[src/rtl/synch_fifo_reader_pkg.sv]
// rtl/synch_fifo_reader_pkg.sv - shared constants for synch_fifo and its read-side controller
package synch_fifo_reader_pkg;

    localparam int FIFO_WIDTH_DEF = 16;
    localparam int RD_BUF_DEPTH   = 2;
    localparam int BUF_CNT_W      = 2;

endpackage

[src/rtl/synch_fifo_reader.sv]
// rtl/synch_fifo_reader.sv - absorbs synch_fifo read latency and re-presents words as a valid/ready stream
module synch_fifo_reader
    import synch_fifo_reader_pkg::*;
#(
    parameter int FIFO_WIDTH = FIFO_WIDTH_DEF
) (
    input  logic                  clk,
    input  logic                  rst,
    input  logic                  fifo_empty,
    output logic                  rd_en,
    input  logic [FIFO_WIDTH-1:0] read_data,
    output logic                  m_valid,
    output logic [FIFO_WIDTH-1:0] m_data,
    input  logic                  m_ready,
    output logic [BUF_CNT_W-1:0]  buf_cnt
);

    localparam logic [BUF_CNT_W:0] DEPTH = RD_BUF_DEPTH[BUF_CNT_W:0];

    logic [FIFO_WIDTH-1:0] slot0_q, slot0_d;
    logic [FIFO_WIDTH-1:0] slot1_q, slot1_d;
    logic [BUF_CNT_W-1:0]  cnt_q, cnt_d;
    logic                  pend_q, pend_d;
    logic                  m_valid_q, m_valid_d;
    logic                  pop;
    logic [BUF_CNT_W:0]    occ_next;
    logic [BUF_CNT_W-1:0]  kept;

    assign pop      = m_valid_q && m_ready;
    // occupancy once this cycle's pop and any landing read are accounted for
    assign occ_next = {1'b0, cnt_q} + {{BUF_CNT_W{1'b0}}, pend_q} - {{BUF_CNT_W{1'b0}}, pop};
    assign kept     = cnt_q - {{(BUF_CNT_W-1){1'b0}}, pop};
    assign rd_en    = !rst && !fifo_empty && (occ_next < DEPTH);

    always_comb begin
        slot0_d   = slot0_q;
        slot1_d   = slot1_q;
        pend_d    = rd_en;
        cnt_d     = occ_next[BUF_CNT_W-1:0];
        m_valid_d = (occ_next != '0);
        if (pop && cnt_q == 2'd2) begin
            slot0_d = slot1_q;
        end
        // landing word goes to the first slot still free after the pop
        if (pend_q) begin
            if (kept == '0) begin
                slot0_d = read_data;
            end else begin
                slot1_d = read_data;
            end
        end
    end

    always_ff @(posedge clk or posedge rst) begin
        if (rst) begin
            slot0_q   <= '0;
            slot1_q   <= '0;
            cnt_q     <= '0;
            pend_q    <= 1'b0;
            m_valid_q <= 1'b0;
        end else begin
            slot0_q   <= slot0_d;
            slot1_q   <= slot1_d;
            cnt_q     <= cnt_d;
            pend_q    <= pend_d;
            m_valid_q <= m_valid_d;
        end
    end

    assign m_valid = m_valid_q;
    assign m_data  = slot0_q;
    assign buf_cnt = cnt_q;

endmodule
[config.mk]
export PLATFORM = ihp-sg13g2
export DESIGN_NAME = synch_fifo_reader
export DESIGN_NICKNAME = d
export VERILOG_FILES = /design/src/rtl/synch_fifo_reader_pkg.sv /design/src/rtl/synch_fifo_reader.sv
export SDC_FILE = /design/constraint.sdc
export NUM_CORES = 1
export LEC_CHECK = 0
export BUFFER_PORTS_ARGS = -buffer_cell sg13g2_buf_2
export CAP_MARGIN = 20
export CORE_MARGIN = 20
export CORE_UTILIZATION = 50
export DETAILED_ROUTE_END_ITERATION = 8
export PLACE_DENSITY_LB_ADDON = 0.05
export SLEW_MARGIN = 40
export SYNTH_ARGS = -nofsm -noshare
export SYNTH_HDL_FRONTEND = slang
export SYNTH_SLANG_ARGS = --single-unit
export TNS_END_PERCENT = 10
[constraint.sdc]
create_clock -name clk -period 2.11 [get_ports clk]
set_input_delay 0.3165 -clock clk [delete_from_list [all_inputs] [get_ports clk]]
set_output_delay 0.3165 -clock clk [all_outputs]
set_load 0.01 [all_outputs]
==> run metrics <==
CTS Hold Bufs=0; Vias=1013; Tapcells=0; run status=complete, no violations; Fill cells=~270; sequential fraction of the synthesis area=58.87%; Die X=117.4 µm; maximum VDD drop=0.004669 V; Synth Flop Type=dfrbpq_1; floorplan core area=~5500 µm²; Die Span Y=117.4 µm; die area=13780 µm²; most numerous cell in the Yosys netlist=mux2_1; crit-path max FO=8; critical path arrival=roughly 1.1 ns; area grow syn2layout=15.87%; TritonCTS clock tree=built; router iterations before antenna repair=4; clk sinks=36; Setup violations, final=0; Longest Clk Path Bufs=2; Cells after DPL=158; Synth Register Bits=36; yosys warns=1; Starting Density=roughly 54%; Clk pin slew, worst setup/hold paths=~0.04 ns; post-synth top area cell=dfrbpq_1; Synth cell types=19; number of remaining DRC errors=0; Metal2 Wirelength=2737 µm; Setup Fix Bufs, Post-CTS=0; Root Driver=buf_4; Antenna diodes=0; wire length per cell=between 20 and 30 µm; worst-path cell chain=buf_1 > or4_2 > o21ai_1 > nor4_1 > buf_2; Post-Syn Instances=roughly 110; wire length on Metal3=approximately 2100 µm; WP data required=1.79 ns; antenna violations before repair=0; Final Core Density=62.93%; maximum number of pins on one net before global-route repair=9; Iter 0 DRT Violations=31; Synth area leaders=dfrbpq_1 59%, mux2_1 25%, mux2_2 4.0%; CP startpoint kind=flip-flop; Metal4 WL post-DR=approximately 27 µm; CP top delay family=buffers and inverters; PD cells=733.8 nW/µm²; first-pass GRT wire length=around 7500 µm; Top-Level Pins=40; slowest stage cell on the critical path=dfrbpq_1; H-tree depth=3; setup TNS=0 ns; Leak=approximately 150 nW; CP peak stage delay=0.20 ns; worst-skew pair later-pin latency=0.22 ns; max-fanout violation count=0; overall routed net length=between 4000 and 5000 µm; skew final=0.002947 ns; Fin. Hold Viols=0; Post-Syn Nets=133; Worst setup EP type=primary output; gr usage total=5.137%; Post-synth top cells=42 x mux2_1, 36 x dfrbpq_1, 6 x mux2_2; crit path kind=reg -> out; DPL Wire Length=3634 µm; slew margin rel.=a little under nine tenths; synthesized area=~3000 µm²; vias in the first global route=between 1k and 1.5k; nets=about 190; final slew viol count=0; fraction of layout cells with a size suffix above 1=roughly a third; number of buffers and inverters on the critical path=2; Pwr Total=~2.5 mW; antenna-violating nets left=0; fin cells=roughly 170; TritonCTS buffer count=9; Avg Inst Size Synth=26.51 µm²; max cap viols=0; num rows=19; DR vias/cell=~5.9; Hold WC Path Type=in -> reg; hold slack=roughly 0.22 ns; RSZ-0062 raised after global routing=no; area occupied by multi-input gates=about 1100 µm²; max layer used=Metal4; FMAX=719.1 MHz; GPL Wtd Cong=0.5063; post-synth top area share=58.87%; port buffer count=39; Tcrit/Tclk final=65.91%; Resized cells post-CTS=0; min cycle time layout=between 1 and 1.5 ns; total grt overflow=0; worst slew pin tran=~0.37 ns; Register Area=between 1500 and 2000 µm²
==> cells in the final DEF, fill, tap and decap left out, types with 3 or more instances in the layout <==
cell type / instances
mux2_1: 42
buf_2: 39
dfrbpq_1: 36
buf_1: 12
buf_4: 9
inv_1: 7
mux2_2: 6
xnor2_1: 3
o21ai_1: 3
==> sequential cells by signal, summed over array words and instances (netlist names) <==
signal and flops:
slot1_q 16, buf_cnt 2, m_data 16, m_valid 1, pend_q 1
==> report_power, final <==
part | switching [mW] | internal (mW) | total (mW)
Combinational | 0.266 | 0.458 | 0.724
Sequential | 0.116 | 1.39 | 1.50
Clock | 0.157 | 0.162 | 0.319
==> layout make-up <==
type / instances / area share [%]
Clock inverter: 4 / 0.6273
Timing Repair Buffer: 51 / 12.70
Sequential cell: 36 / 50.81
Inverter: 3 / 0.4705
Clock buffer: 9 / 3.764
Multi-Input combinational cell: 68 / 31.63
==> cells by family after synthesis <==
logic type                synth area share, %
AOI/OAI and AO/OA                       1.514
xor gates and xnor gates                1.454
buffers and inverters                   4.482
DFF                                     58.87
muxes                                   29.44
and+or+nand+nor                         4.240
==> per-stage QoR <==
step                area, µm²  worst slack [ns]
detailed placement       3319            0.6264
floorplan                2996            0.9255
CTS                      3471            0.7061
finish                   3471            0.7194
global placement         3319            0.6447
global route             3471            0.5705
==> worst paths after layout <==
kind | from | endpoint | slack (ns) | cells past startpoint
max in group asynchronous | rst | slot1_q[2] | 1.13 | 4
min in group asynchronous | rst | slot1_q[11] | 0.44 | 2
worst min-delay path | fifo_empty | pend_q | 0.22 | 2
worst max register to register | buf_cnt[0] | m_data[14] | 0.75 | 5
worst min register to register | slot1_q[12] | slot1_q[12] | 0.32 | 1
worst max-delay path | buf_cnt[0] | rd_en | 0.72 | 5
==> layer usage <==
layer | vias up | global-route usage [%]
Metal5 | - | 0
Metal2 | 459 | 13.32
Metal3 | 6 | 7.912
Metal4 | 0 | 0
Metal1 | 548 | -
Power figures use the tool's default switching activity.
